## config.mk

```make
export PLATFORM = ihp-sg13g2
export DESIGN_NAME = sequential_divider
export DESIGN_NICKNAME = d
export VERILOG_FILES = /design/src/rtl/div_pkg.sv /design/src/rtl/div_step.sv /design/src/rtl/sequential_divider.sv
export SDC_FILE = /design/constraint.sdc
export NUM_CORES = 1
export LEC_CHECK = 0
export ABC_CLOCK_PERIOD_IN_PS = 3300
export BUFFER_PORTS_ARGS = -buffer_cell sg13g2_buf_1
export CORE_ASPECT_RATIO = 1.5
export CORE_UTILIZATION = 33
export DETAILED_ROUTE_END_ITERATION = 12
export GPL_ROUTABILITY_DRIVEN = 0
export PLACE_DENSITY = 0.51
export SYNTH_ARGS = -nofsm -noshare
export SYNTH_HDL_FRONTEND = slang
export SYNTH_SLANG_ARGS = --single-unit
```

## constraint.sdc

```tcl
create_clock -name clk -period 3.3 [get_ports clk]
set_clock_uncertainty 0.15 [all_clocks]
set_input_delay 0.165 -clock clk [delete_from_list [all_inputs] [get_ports clk]]
set_output_delay 0.165 -clock clk [all_outputs]
set_load 0.1 [all_outputs]
```

## src/rtl/div_pkg.sv

```systemverilog
// Shared types and default widths for the iterative restoring divider.
package div_pkg;
    localparam int DIVIDEND_W = 16;
    localparam int DIVISOR_W  = 8;
    localparam int CNT_W      = $clog2(DIVIDEND_W + 1);

    typedef enum logic [1:0] {
        IDLE = 2'd0,
        BUSY = 2'd1,
        DONE = 2'd2
    } div_state_e;
endpackage

```

## src/rtl/div_step.sv

```systemverilog
// One restoring-division step: shift in the next dividend bit, subtract the divisor if it fits.
module div_step #(
    parameter int DIVISOR_W = 8
) (
    input  logic [DIVISOR_W:0]   p_i,
    input  logic                 bit_i,
    input  logic [DIVISOR_W-1:0] divisor_i,
    output logic [DIVISOR_W:0]   p_o,
    output logic                 q_o
);
    // The incoming remainder is always below the divisor, so its top bit is zero and can be dropped.
    logic [DIVISOR_W:0] shifted_s;
    logic [DIVISOR_W:0] divisor_ext_s;

    assign shifted_s     = {p_i[DIVISOR_W-1:0], bit_i};
    assign divisor_ext_s = {1'b0, divisor_i};

    // Compare and conditionally subtract.
    always_comb begin
        p_o = shifted_s;
        q_o = 1'b0;
        if (shifted_s >= divisor_ext_s) begin
            p_o = shifted_s - divisor_ext_s;
            q_o = 1'b1;
        end else begin
            p_o = shifted_s;
            q_o = 1'b0;
        end
    end
endmodule

```

## src/rtl/sequential_divider.sv

```systemverilog
// Iterative unsigned divider with valid/ready request and result handshakes, one quotient bit per cycle.
module sequential_divider
    import div_pkg::*;
#(
    parameter int DIVIDEND_W = div_pkg::DIVIDEND_W,
    parameter int DIVISOR_W  = div_pkg::DIVISOR_W
) (
    input  logic                  clk,
    input  logic                  rst_n,
    input  logic                  in_valid,
    output logic                  in_ready,
    input  logic [DIVIDEND_W-1:0] in1,
    input  logic [DIVISOR_W-1:0]  in2,
    output logic                  out_valid,
    input  logic                  out_ready,
    output logic [DIVIDEND_W-1:0] quot,
    output logic [DIVISOR_W-1:0]  rem,
    output logic                  dbz
);
    localparam int             LCNT_W   = $clog2(DIVIDEND_W + 1);
    localparam logic [LCNT_W-1:0] CNT_ONE  = LCNT_W'(1);
    localparam logic [LCNT_W-1:0] CNT_LAST = LCNT_W'(DIVIDEND_W - 1);

    div_state_e            state_q;
    logic [LCNT_W-1:0]     count_q;
    logic [DIVIDEND_W-1:0] dvd_q;
    logic [DIVISOR_W-1:0]  div_q;
    logic [DIVISOR_W:0]    p_q;
    logic                  dbz_pend_q;
    logic                  in_ready_q;
    logic                  out_valid_q;
    logic [DIVIDEND_W-1:0] quot_q;
    logic [DIVISOR_W-1:0]  rem_q;
    logic                  dbz_q;

    logic [DIVISOR_W:0]    p_d;
    logic                  quot_bit_d;
    logic [DIVIDEND_W-1:0] dvd_d;

    div_step #(.DIVISOR_W(DIVISOR_W)) u_step (
        .p_i       (p_q),
        .bit_i     (dvd_q[DIVIDEND_W-1]),
        .divisor_i (div_q),
        .p_o       (p_d),
        .q_o       (quot_bit_d)
    );

    // Dividend bits leave at the MSB while quotient bits enter at the LSB of the same register.
    assign dvd_d = {dvd_q[DIVIDEND_W-2:0], quot_bit_d};

    // Control FSM, datapath registers and registered handshake outputs.
    always_ff @(posedge clk or negedge rst_n) begin
        if (!rst_n) begin
            state_q     <= IDLE;
            count_q     <= '0;
            dvd_q       <= '0;
            div_q       <= '0;
            p_q         <= '0;
            dbz_pend_q  <= 1'b0;
            in_ready_q  <= 1'b1;
            out_valid_q <= 1'b0;
            quot_q      <= '0;
            rem_q       <= '0;
            dbz_q       <= 1'b0;
        end else begin
            case (state_q)
                IDLE: begin
                    if (in_valid) begin
                        dvd_q      <= in1;
                        div_q      <= in2;
                        p_q        <= '0;
                        count_q    <= '0;
                        dbz_pend_q <= (in2 == {DIVISOR_W{1'b0}});
                        in_ready_q <= 1'b0;
                        state_q    <= BUSY;
                    end
                end
                // A zero divisor spends a single cycle here so its result appears one cycle after accept.
                BUSY: begin
                    if (dbz_pend_q) begin
                        quot_q      <= '1;
                        rem_q       <= '0;
                        dbz_q       <= 1'b1;
                        out_valid_q <= 1'b1;
                        state_q     <= DONE;
                    end else begin
                        p_q     <= p_d;
                        dvd_q   <= dvd_d;
                        count_q <= count_q + CNT_ONE;
                        if (count_q == CNT_LAST) begin
                            quot_q      <= dvd_d;
                            rem_q       <= p_d[DIVISOR_W-1:0];
                            dbz_q       <= 1'b0;
                            out_valid_q <= 1'b1;
                            state_q     <= DONE;
                        end
                    end
                end
                DONE: begin
                    if (out_ready) begin
                        out_valid_q <= 1'b0;
                        in_ready_q  <= 1'b1;
                        state_q     <= IDLE;
                    end
                end
                default: begin
                    out_valid_q <= 1'b0;
                    in_ready_q  <= 1'b1;
                    state_q     <= IDLE;
                end
            endcase
        end
    end

    assign in_ready  = in_ready_q;
    assign out_valid = out_valid_q;
    assign quot      = quot_q;
    assign rem       = rem_q;
    assign dbz       = dbz_q;
endmodule

```

==> metrics.md, run 1 <==
| Metric | Value |
|---|---|
| Run status | `complete, but fails checks` |
| Violated checks | `fanout limit` |
| Layout net count | `520` |
| #FFs+latches synth | `between 60 and 70` |
| FP Rows | `43` |
| Slew HR | `0.8201` |
| RR Endpoint | `rem[1]` |
| Cts bufs inserted | `17` |
| Io pins | `55` |
| CTS tree | `done` |
| Crit path kind | `flop to flop` |
| Startpoint types | `flop` |
| Worst min path class | `input port to flop` |
| DIE WIDTH | `~150 um` |
| # DRC | `0` |
| Post-CTS Setup Repair Bufs | `0` |
| Core area | `~18,000 um2` |
| Fin crit period | `between 1.5 and 2 ns` |
| Ys flop type | `dfrbpq_1` |
| Fin crit share | `0.5195` |
| Initial antenna violation count | `0` |
| Total GRT Usage | `0.06106` |
| Crit-path slowest cell | `o21ai_1` |
| Critical path's top delay family | `compound AO/OA/AOI/OAI gates` |
| First-pass GRT wire length | `19,740 um` |
| Synthesized instance count | `roughly 380` |
| Die area | `29,100 um2` |
| Root Driver | `buf_8` |
| DRT iter0 DRCs | `around 160` |
| Netlist Area Pre-Place | `6015 um2` |
| Vias post-DR | `2,880` |
| Highest clock rate | `about 0.6 GHz` |
| Clock latency on the worst-skew pair | `0.29 ns` |
| Post-synthesis net count | `406` |
| Area Growth Syn to Fin | `28.75%` |
| ANT nets after route | `0` |
| Worst R2R Path Depth | `8` |
| Sequential area share after synthesis | `0.5458` |
| Setup TNS | `0 ns` |
| Vias in the first global route | `roughly 3,000` |
| Pre-antenna DRT Iters | `4` |
| Well Taps | `0` |
| ANT cells | `0` |
| Mean Syn Cell Area | `approximately 16 um2` |
| CTS clock-pin slew for the worst setup and hold paths | `roughly 0.03 ns` |
| Maximum Capacitance Violations | `0` |
| Routed len/inst | `roughly 24 um` |
| Slowest stage delay, CP | `~0.21 ns` |
| Layout cell share with drive strength beyond 1 | `0.03976` |
| Vias/cell | `around 5.7` |
| Worst reg2reg setup slack | `roughly 1.6 ns` |
| Detailed Route WL | `12,220 um` |
| Final hold slack | `slightly below 0.05 ns` |
| DP HPWL | `around 9400 um` |
| RR Startpoint | `div_q[0]` |
| WP buf/inv | `1` |
| CTS max path bufs | `2` |
| Overall power | `roughly 4400 uW` |
| CP max FO | `7` |
| Largest net degree at the start of global routing | `17` |
| Cell variety after synth | `26` |
| Most used cell, CP | `o21ai_1` |
| Max-fanout violation count | `1` |
| Crit path DAT | `roughly 1.7 ns` |
| Port Buf Inserts | `between 50 and 60` |
| Leakage power | `around 0.68 uW` |
| Measured slew at the worst slew-check pin | `around 0.45 ns` |
| Hold endpoint | `count_q[1]` |
| Hold path depth | `4` |
| Crit end category | `flop` |
| CP required | `3.30 ns` |
| Pwr/cell area | `about 570 nW/um2` |
| Hold Startpoint | `in_valid` |
| RSZ-0062 raised after global routing | `no` |
| Peak VDD IR | `4749 uV` |
| Crit-path cells | `nor2b_2, a21o_1, a221oi_1, o21ai_1, buf_1, a21oi_1, xnor2_1, o21ai_1` |
| Initial Utilization | `0.3367` |
| Final Hold Fails | `0` |
| Total congestion overflow | `0` |
| Synthesis warning total | `1` |
| Die Y | `between 200 and 250 um` |
| Clock sinks | `67` |
| Final slew viol count | `0` |
| Setup violators final | `0` |
| Number of H-tree levels | `4` |
what timing repair did:
action | 4_1_cts | 5_1_grt
resized for setup | 0 | 0
hold endpoints to repair | 30 | 0
hold buffers | 25 | 0
cell usage after synthesis (2+ instances only):
master / n / area [um2]
o21ai_1: 69 / 626.0
dfrbpq_1: 67 / 3282
nand2_1: 60 / 435.5
inv_1: 44 / 239.5
a22oi_1: 18 / 195.3
a21oi_1: 17 / 154.2
buf_1: 15 / 108.9
nor2_1: 13 / 94.35
nand2b_1: 11 / 99.79
xnor2_1: 10 / 145.2
nor3_1: 8 / 72.58
a221oi_1: 7 / 101.6
nand3_1: 6 / 54.43
nor2b_1: 6 / 54.43
mux2_1: 4 / 72.58
nor4_1: 4 / 43.55
a21o_1: 3 / 38.10
and2_1: 3 / 27.22
nand3b_1: 3 / 38.10
xor2_1: 3 / 43.55
nor2b_2: 2 / 25.40
worst register-to-register path, stage delays in order (launching register included):
cell,delay (ns)
dfrbpq_1,0.19
nor2b_2,0.19
a21o_1,0.16
a221oi_1,0.15
o21ai_1,0.21
buf_1,0.19
a21oi_1,0.11
xnor2_1,0.13
o21ai_1,0.10
worst max path at each step:
stage / slack (ns) / startpoint / endpoint / depth (start not counted)
floorplan: 1.85 / p_q[1] / rem[6] / 8
global placement: 1.58 / state_q[0] / quot[14] / 5
detailed placement: 1.59 / state_q[0] / quot[14] / 5
CTS: 1.58 / div_q[0] / p_q[0] / 8
global route: 1.41 / count_q[0] / rem[4] / 5
finish: 1.59 / div_q[0] / rem[1] / 8
metal layers:
metal | vias to the layer above | routed length (um) | GRT usage | share of wire
Metal1 | 1573 | - | - | -
Metal2 | 1259 | 6951 | 0.1708 | 0.57
Metal3 | 48 | 4817 | 0.08534 | 0.39
Metal4 | 0 | 454 | 0 | 0.037
Metal5 | - | 0 | 0 | 0
per-stage QoR:
stage	area, um2	setup WS, ns	cells	util
after floorplan	6015	1.853	378	-
after detailed placement	6516	1.587	448	0.3647
final	7744	1.586	503	0.4334
after CTS	7744	1.581	503	0.4334
after global placement	6516	1.580	448	0.3647
after global routing	7744	1.414	503	0.4334
cell usage in the layout, fill, tap and decap left out, drive strengths merged, types with 3 or more instances in the layout:
cell	Yosys	layout
a21o	3	3
a22oi	18	18
nor2b	8	8
nor4	4	4
nand2	60	60
nor2	13	13
nand3b	3	3
nand2b	11	11
a221oi	7	7
a21oi	18	18
o21ai	69	69
inv	44	57
mux2	4	4
dlygate4sd3	0	25
xor2	3	3
nand3	6	6
nor3	8	8
xnor2	10	10
and2	3	3
dfrbpq	67	67
buf	16	103
sequential cells by signal (all words and copies together) (netlist names):
register / count
dvd_q: 16
quot: 16
div_q: 8
p_q: 8
rem: 8
count_q: 5
state_q: 2
dbz: 1
dbz_pend_q: 1
in_ready: 1
out_valid: 1
kinds of logic (layout without fill, tap and decap cells):
group | after synthesis | count (layout) | synth area share
buf+inv | 60 | 185 | 0.06034
xor+xnor | 13 | 13 | 0.03138
simple gates | 119 | 119 | 0.1626
flops | 67 | 67 | 0.5458
mux | 4 | 4 | 0.01207
compound gates | 115 | 115 | 0.1878
where the power goes:
group | internal, uW | switching (uW)
Clock | 736 | 293
Sequential | 1620 | 158
Combinational | 479 | 1100
cell type report:
class,instances,area [um2]
Timing Repair Buffer,111,1032
Inverter,44,239.5
Fill cell,1101,10120
Sequential cell,67,3282
Multi-Input combinational cell,251,2370
Clock buffer,17,749.3
Clock inverter,13,70.76
(Power assumes the default switching activity.)
==> run 2: changes to the inputs <==
Settings changed: ABC_CLOCK_PERIOD_IN_PS 3300 to 1400, PLACE_DENSITY 0.51 to 0.53.
Clock period 3.3 ns to 1.4 ns, I/O delays scaled along.
==> run 2 against run 1 <==
  * The flow finishes with violations (hold timing, fanout limit, setup timing)
  * Worst setup slack got worse by 1.7 ns
  * Total power rose by 150%
  * Sequential share of layout area fell by 2.8 points
  * Via count rose by 11%
  * Register-to-register slack got worse by 1.7 ns
  * Non-clock buffer count rose by 59
  * Die area did not move
  * Clock power rose by 140%
  * Critical path type unchanged
  * Largest power group is now combinational cells
  * Highest routed layer unchanged
==> metrics.md, run 2 (same netlist as run 1, synthesis figures left out) <==
| Metric | Value |
|---|---|
| Placed Cells | `503 (+12%)` |
| Startpoint types | `flop` |
| Most frequent cells in the layout | `129 x buf_1, 69 x o21ai_1, 62 x dfrbpq_1` |
| Largest net degree at the start of global routing | `17 (unchanged)` |
| CTS max path bufs | `2 (unchanged)` |
| Routed len/inst | `23.46 um (-3.5%)` |
| FP Rows | `43 (unchanged)` |
| Pre-antenna DRT Iters | `4 (unchanged)` |
| Total GRT Usage | `0.06521 (+0.004145)` |
| # DRC | `0 (unchanged)` |
| Crit end category | `flop` |
| DRT iter0 DRCs | `186 (+14%)` |
| Clock latency on the worst-skew pair | `0.29 ns (about the same)` |
| Detailed Route WL | `13,190 um (+7.9%)` |
| Initial Utilization | `0.3367 (unchanged)` |
| Crit path kind | `flop to flop` |
| Run status | `complete, but fails checks` |
| Setup violators final | `18 (+18)` |
| Io pins | `55 (unchanged)` |
| DIE WIDTH | `145.2 um (unchanged)` |
| Final Hold Fails | `1 (+1)` |
| Well Taps | `0 (unchanged)` |
| ANT cells | `0 (unchanged)` |
| Crit-path cells | `nand2b_1, a221oi_1, a221oi_1, o21ai_1, buf_4, a21oi_2, xnor2_1, o21ai_1` |
| Finished Core Util | `0.4652 (+0.03179)` |
| Root Driver | `buf_8` |
| RSZ-0062 raised after global routing | `yes` |
| Slew HR | `0.8242 (+0.004156)` |
| Pwr/cell area | `1305 nW/um2 (+130%)` |
| Measured slew at the worst slew-check pin | `0.4407 ns (-0.01042 ns)` |
| First-pass GRT wire length | `20,990 um (+6.3%)` |
| Total congestion overflow | `0 (unchanged)` |
| DP HPWL | `9940 um (+5.6%)` |
| WP buf/inv | `1 (unchanged)` |
| CTS tree | `done` |
| Max-fanout violation count | `1 (unchanged)` |
| Layout net count | `579 (+11%)` |
| Die area | `29,100 um2 (unchanged)` |
| ANT nets after route | `0 (unchanged)` |
| Number of H-tree levels | `4 (unchanged)` |
| Highest clock rate | `0.6679 GHz (+15%)` |
| CTS clock-pin slew for the worst setup and hold paths | `0.03 ns (about the same)` |
| Port Buf Inserts | `54 (unchanged)` |
| Final cell count without fillers | `562 (+12%)` |
| Fin crit period | `1.497 ns (-0.2171 ns)` |
| Final worst setup slack | `-0.09722 ns (-1.683 ns)` |
| Cts bufs inserted | `17 (unchanged)` |
| Commonest non-fill, non-tap cell in the layout | `buf_1` |
| Vias in the first global route | `3,292 (+7.8%)` |
| Crit-path slowest cell | `dfrbpq_2` |
| Area Growth Syn to Fin | `38.19%` |
| Worst min path class | `input port to flop` |
| Die Y | `200.3 um (unchanged)` |
| Maximum Capacitance Violations | `0 (unchanged)` |
| Worst reg2reg setup slack | `-0.1 ns (-1.68 ns)` |
| Violated checks | `hold timing, fanout limit, setup timing` |
| Critical path's top delay family | `compound AO/OA/AOI/OAI gates` |
| Initial antenna violation count | `0 (unchanged)` |
| Fin crit share | `1.069 (+0.5499)` |
| Setup TNS | `-1.256 ns (-1.256 ns)` |
| Clock sinks | `67 (unchanged)` |
| Vias/cell | `5.687 (-0.68%)` |
| Leakage power | `0.6511 uW (-4.0%)` |
| CP max FO | `6 (-1)` |
| Final slew viol count | `0 (unchanged)` |
| Core area | `17,870 um2 (unchanged)` |
| Peak VDD IR | `14,700 uV (+210%)` |
| Slowest stage delay, CP | `0.19 ns (-0.02 ns)` |
| Vias post-DR | `3,196 (+11%)` |
| Layout cell share with drive strength beyond 1 | `0.09075 (+0.05099)` |
| Crit path DAT | `1.50 ns (-0.22 ns)` |
| CP required | `1.41 ns (-1.89 ns)` |
| Final hold slack | `-0.01029 ns (-0.05923 ns)` |
## run 2: changes by cell type in the layout (fill, tap and decap cells not counted), moves of 4 or more
| cell | previous run | this run |
|---|---|---|
| buf_1 | 86 | 129 |
| a21oi_1 | 17 | 13 |
| a21oi_2 | 1 | 5 |
| dfrbpq_1 | 67 | 62 |
| buf_2 | 0 | 11 |
| dfrbpq_2 | 0 | 5 |
## run 2: area by class of cell
class                   instances  area, um2
fillers                      1078       9555
multi-input cells             251       2424
clock inverters                13      70.76
repair buffers                170       1535
clock buffers                  17      749.3
flip-flops and latches         67       3291
inverters                      44      241.3
## run 2: final timing paths
path | endpoint | startpoint | cells past startpoint
setup / recovery | p_q[0] | dvd_q[15] | 8
hold / removal | dvd_q[0] | in1[0] | 4
setup reg to reg | p_q[0] | dvd_q[15] | 8
hold reg to reg | quot[12] | quot[12] | 2
max in group asynchronous | dvd_q[9] | rst_n | 4
min in group asynchronous | dbz_pend_q | rst_n | 2
## run 2: timing repair
| action | CTS | global route |
|---|---|---|
| pin swaps | 16 | 15 |
| endpoints found under the hold margin | 29 | 0 |
| resized for setup | 10 | 5 |
| endpoints found under the setup margin | 17 | 26 |
| hold buffers | 25 | 0 |
| setup buffers | 2 | 2 |
## run 2: worst reg2reg max path, stage by stage, from the launching register on
cell      delay [ns]
dfrbpq_2        0.19
nand2b_1        0.08
a221oi_1        0.16
a221oi_1        0.14
o21ai_1         0.18
buf_4           0.17
a21oi_2         0.07
xnor2_1         0.12
o21ai_1         0.10
## run 2: report_power, final
group	switching (uW)	internal [uW]
Clock	712	1740
Combinational	2860	1410
Sequential	301	3830
Total	3870	6980
## run 2: through the flow
stage	power [uW]	area (um2)	hold WS, ns	setup slack [ns]
finish	10850	8312	-0.01029	-0.09722
global route	11420	8312	0.008524	-0.2255
CTS	10880	8286	0.003101	-0.07981
detailed placement	8210	6987	0.09305	-0.08680
global placement	8156	6987	0.09212	-0.1084
floorplan	7133	6018	0.01557	-0.03853
## run 2: routing by layer
| metal | GRT usage | up-vias | wire length, um |
|---|---|---|---|
| Metal1 | - | 1701 | - |
| Metal3 | 0.09155 | 50 | 5295 |
| Metal2 | 0.1816 | 1445 | 7622 |
| Metal4 | 0.0001622 | 0 | 267 |
| Metal5 | 0 | - | 0 |
==> run 3: changes to the inputs <==
Settings changed: CORE_ASPECT_RATIO 1.5 to not set, CORE_MARGIN set to 24.
==> run 3 against run 2 <==
  * The run ends with fanout limit, setup timing unresolved
  * Count of clock-buffer cells in the layout is the same
  * Worst setup slack got worse by 0.0042 ns
  * Utilization decreased by 1.7 points
  * Critical path depth rose by 1
  * Combinational power is 0.9% higher
  * Total power is 8.8% lower
  * Register-to-register slack about the same
  * Via count fell by 0.84%
==> metrics.md, run 3 (same netlist as run 1, synthesis figures left out) <==
| Metric | Value |
|---|---|
| Run status | `complete, but fails checks` |
| Violated checks | `fanout limit, setup timing` |
| Die area | `33,490 um2 (+15%)` |
| ANT nets after route | `0 (unchanged)` |
| Most used cell, CP | `a21o_1` |
| Pre-antenna DRT Iters | `4 (unchanged)` |
| Critical path's top delay family | `compound AO/OA/AOI/OAI gates` |
| # DRC | `0 (unchanged)` |
| Post-place setup slack | `-0.1317 ns (-0.04490 ns)` |
| Vias post-DR | `3,169 (-0.84%)` |
| CP required | `1.47 ns (+0.06 ns)` |
| Total GRT Usage | `0.05342 (-0.01179)` |
| Vias in the first global route | `3,303 (+0.33%)` |
| Die Y | `183.0 um (-8.7%)` |
| Final slew viol count | `0 (unchanged)` |
| Post-route design area | `7994 um2 (-3.8%)` |
| Slowest stage delay, CP | `0.19 ns (about the same)` |
| Port Buf Inserts | `54 (unchanged)` |
| Setup violators final | `18 (unchanged)` |
| Initial Utilization | `0.3371 (+0.0004108)` |
| DIE WIDTH | `183.0 um (+26%)` |
| DRT iter0 DRCs | `114 (-39%)` |
| Number of H-tree levels | `4 (unchanged)` |
| Peak VDD IR | `15,660 uV (+6.5%)` |
| End of the critical path | `dvd_q[0]` |
| FP Rows | `35 (-19%)` |
| CP max FO | `8 (+2)` |
| Largest net degree at the start of global routing | `17 (unchanged)` |
| Fillers | `1,127 (+4.5%)` |
| Stages on the worst setup path | `9 (+1)` |
| Maximum Capacitance Violations | `0 (unchanged)` |
| Crit path kind | `flop to flop` |
| ANT cells | `0 (unchanged)` |
| DP HPWL | `10,030 um (+0.94%)` |
| Clock sinks | `67 (unchanged)` |
| Layout cell share with drive strength beyond 1 | `0.1042 (+0.01349)` |
| Detailed Route WL | `12,910 um (-2.1%)` |
| WP buf/inv | `2 (+1)` |
| Initial antenna violation count | `0 (unchanged)` |
| Startpoint types | `flop` |
| Clock latency on the worst-skew pair | `0.33 ns (+0.04 ns)` |
| CTS max path bufs | `2 (unchanged)` |
| FF/Latch Area | `3290 um2 (about the same)` |
| Worst R2R Path Depth | `9 (+1)` |
| Cts bufs inserted | `17 (unchanged)` |
| Most frequent cells in the layout | `122 x buf_1, 69 x o21ai_1, 63 x dfrbpq_1` |
| Root Driver | `buf_4` |
| Core area | `17,840 um2 (-0.12%)` |
| Commonest non-fill, non-tap cell in the layout | `buf_1` |
| Layout net count | `583 (+0.69%)` |
| Vias/cell | `5.599 (-1.5%)` |
| Max-fanout violation count | `1 (unchanged)` |
| RR Startpoint | `div_q[0]` |
| Total congestion overflow | `0 (unchanged)` |
| Worst reg2reg setup slack | `-0.10 ns (about the same)` |
| Routed len/inst | `22.81 um (-2.8%)` |
| Area Growth Syn to Fin | `32.91%` |
| Hold Startpoint | `in2[6]` |
| Measured slew at the worst slew-check pin | `0.4358 ns (-0.004893 ns)` |
| CTS tree | `done` |
| Io pins | `55 (unchanged)` |
| Well Taps | `0 (unchanged)` |
| First-pass GRT wire length | `20,500 um (-2.3%)` |
| Crit-path cells | `nor2b_2, a21o_1, a221oi_1, o21ai_1, buf_4, buf_1, nand3_1, nor2b_1, a21o_1` |
| RR Endpoint | `dvd_q[0]` |
| Worst min path class | `input port to flop` |
| RSZ-0062 raised after global routing | `yes` |
| Multi-input logic area | `2424 um2 (unchanged)` |
| Fin crit period | `1.501 ns (+0.004242 ns)` |
| CTS clock-pin slew for the worst setup and hold paths | `0.04 ns (about the same)` |
| Highest clock rate | `0.6660 GHz (-0.28%)` |
| Crit path DAT | `1.57 ns (+0.07 ns)` |
| Fin crit share | `1.072 (+0.003030)` |
| Slew HR | `0.8262 (+0.001952)` |
| Final Hold Fails | `0 (-1)` |
| Crit-path slowest cell | `dfrbpq_2` |
| Crit end category | `flop` |
| Final worst setup slack | `-0.1015 ns (-0.004242 ns)` |
| Leakage power | `0.6517 uW (about the same)` |
| CP startpoint | `div_q[0]` |
| Pwr/cell area | `1238 nW/um2 (-5.2%)` |
| DP Area | `6922 um2 (-0.93%)` |
run 3: timing repair:
action	CTS	global route
hold buffers	28	0
pin swaps	18	8
endpoints found under the setup margin	17	29
setup buffers	4	8
resized for setup	10	5
hold endpoints to repair	33	0
run 3: how the worst min path moves through the flow:
stage / to / slack, ns / depth (start not counted)
2_1_floorplan: count_q[0] / 0.02 / 0
3_3_place_gp: div_q[7] / 0.1 / 3
3_5_place_dp: div_q[7] / 0.09 / 3
4_1_cts: div_q[5] / 0.11 / 4
5_1_grt: div_q[5] / 0.12 / 4
6_report: div_q[6] / 0.13 / 4
run 3: area by class of cell:
class	count	share of cell area
Sequential cell	67	0.4115
Multi-Input combinational cell	251	0.3032
Timing Repair Buffer	174	0.1972
Clock buffer	17	0.04902
Inverter	44	0.03019
Clock inverter	13	0.008852
run 3: power breakdown:
group	total (uW)	switching [uW]	internal, uW
Clock	1450	566	887
Sequential	4130	305	3820
Combinational	4310	2840	1470
run 3: worst reg2reg max path: cells and delay by family, from the launching register on:
family / cells / stage delay [ns]
AO/OA/AOI/OAI: 4 / 0.50
AND/OR/NAND/NOR: 3 / 0.30
flip-flops: 1 / 0.19
buffers and inverters: 2 / 0.24
run 3: stage by stage:
| stage | util | setup TNS [ns] | total power, uW | hold WS [ns] | std cells |
|---|---|---|---|---|---|
| 2_1_floorplan | - | -0.06807 | 7133 | 0.01557 | 378 |
| 3_3_place_gp | 0.3879 | -0.3904 | 8194 | 0.09510 | 496 |
| 3_5_place_dp | 0.3879 | -1.186 | 8254 | 0.09243 | 496 |
| 4_1_cts | 0.4441 | -1.175 | 9934 | 0.1111 | 558 |
| 5_1_grt | 0.4480 | -2.857 | 10510 | 0.1169 | 566 |
| 6_report | 0.4480 | -1.135 | 9893 | 0.1256 | 566 |
run 3: layer usage:
metal,share of wire,routed length [um],GRT usage
Metal5,0,0,0
Metal2,0.52,6679,0.1264
Metal4,0.018,232,0
Metal3,0.46,5997,0.09092
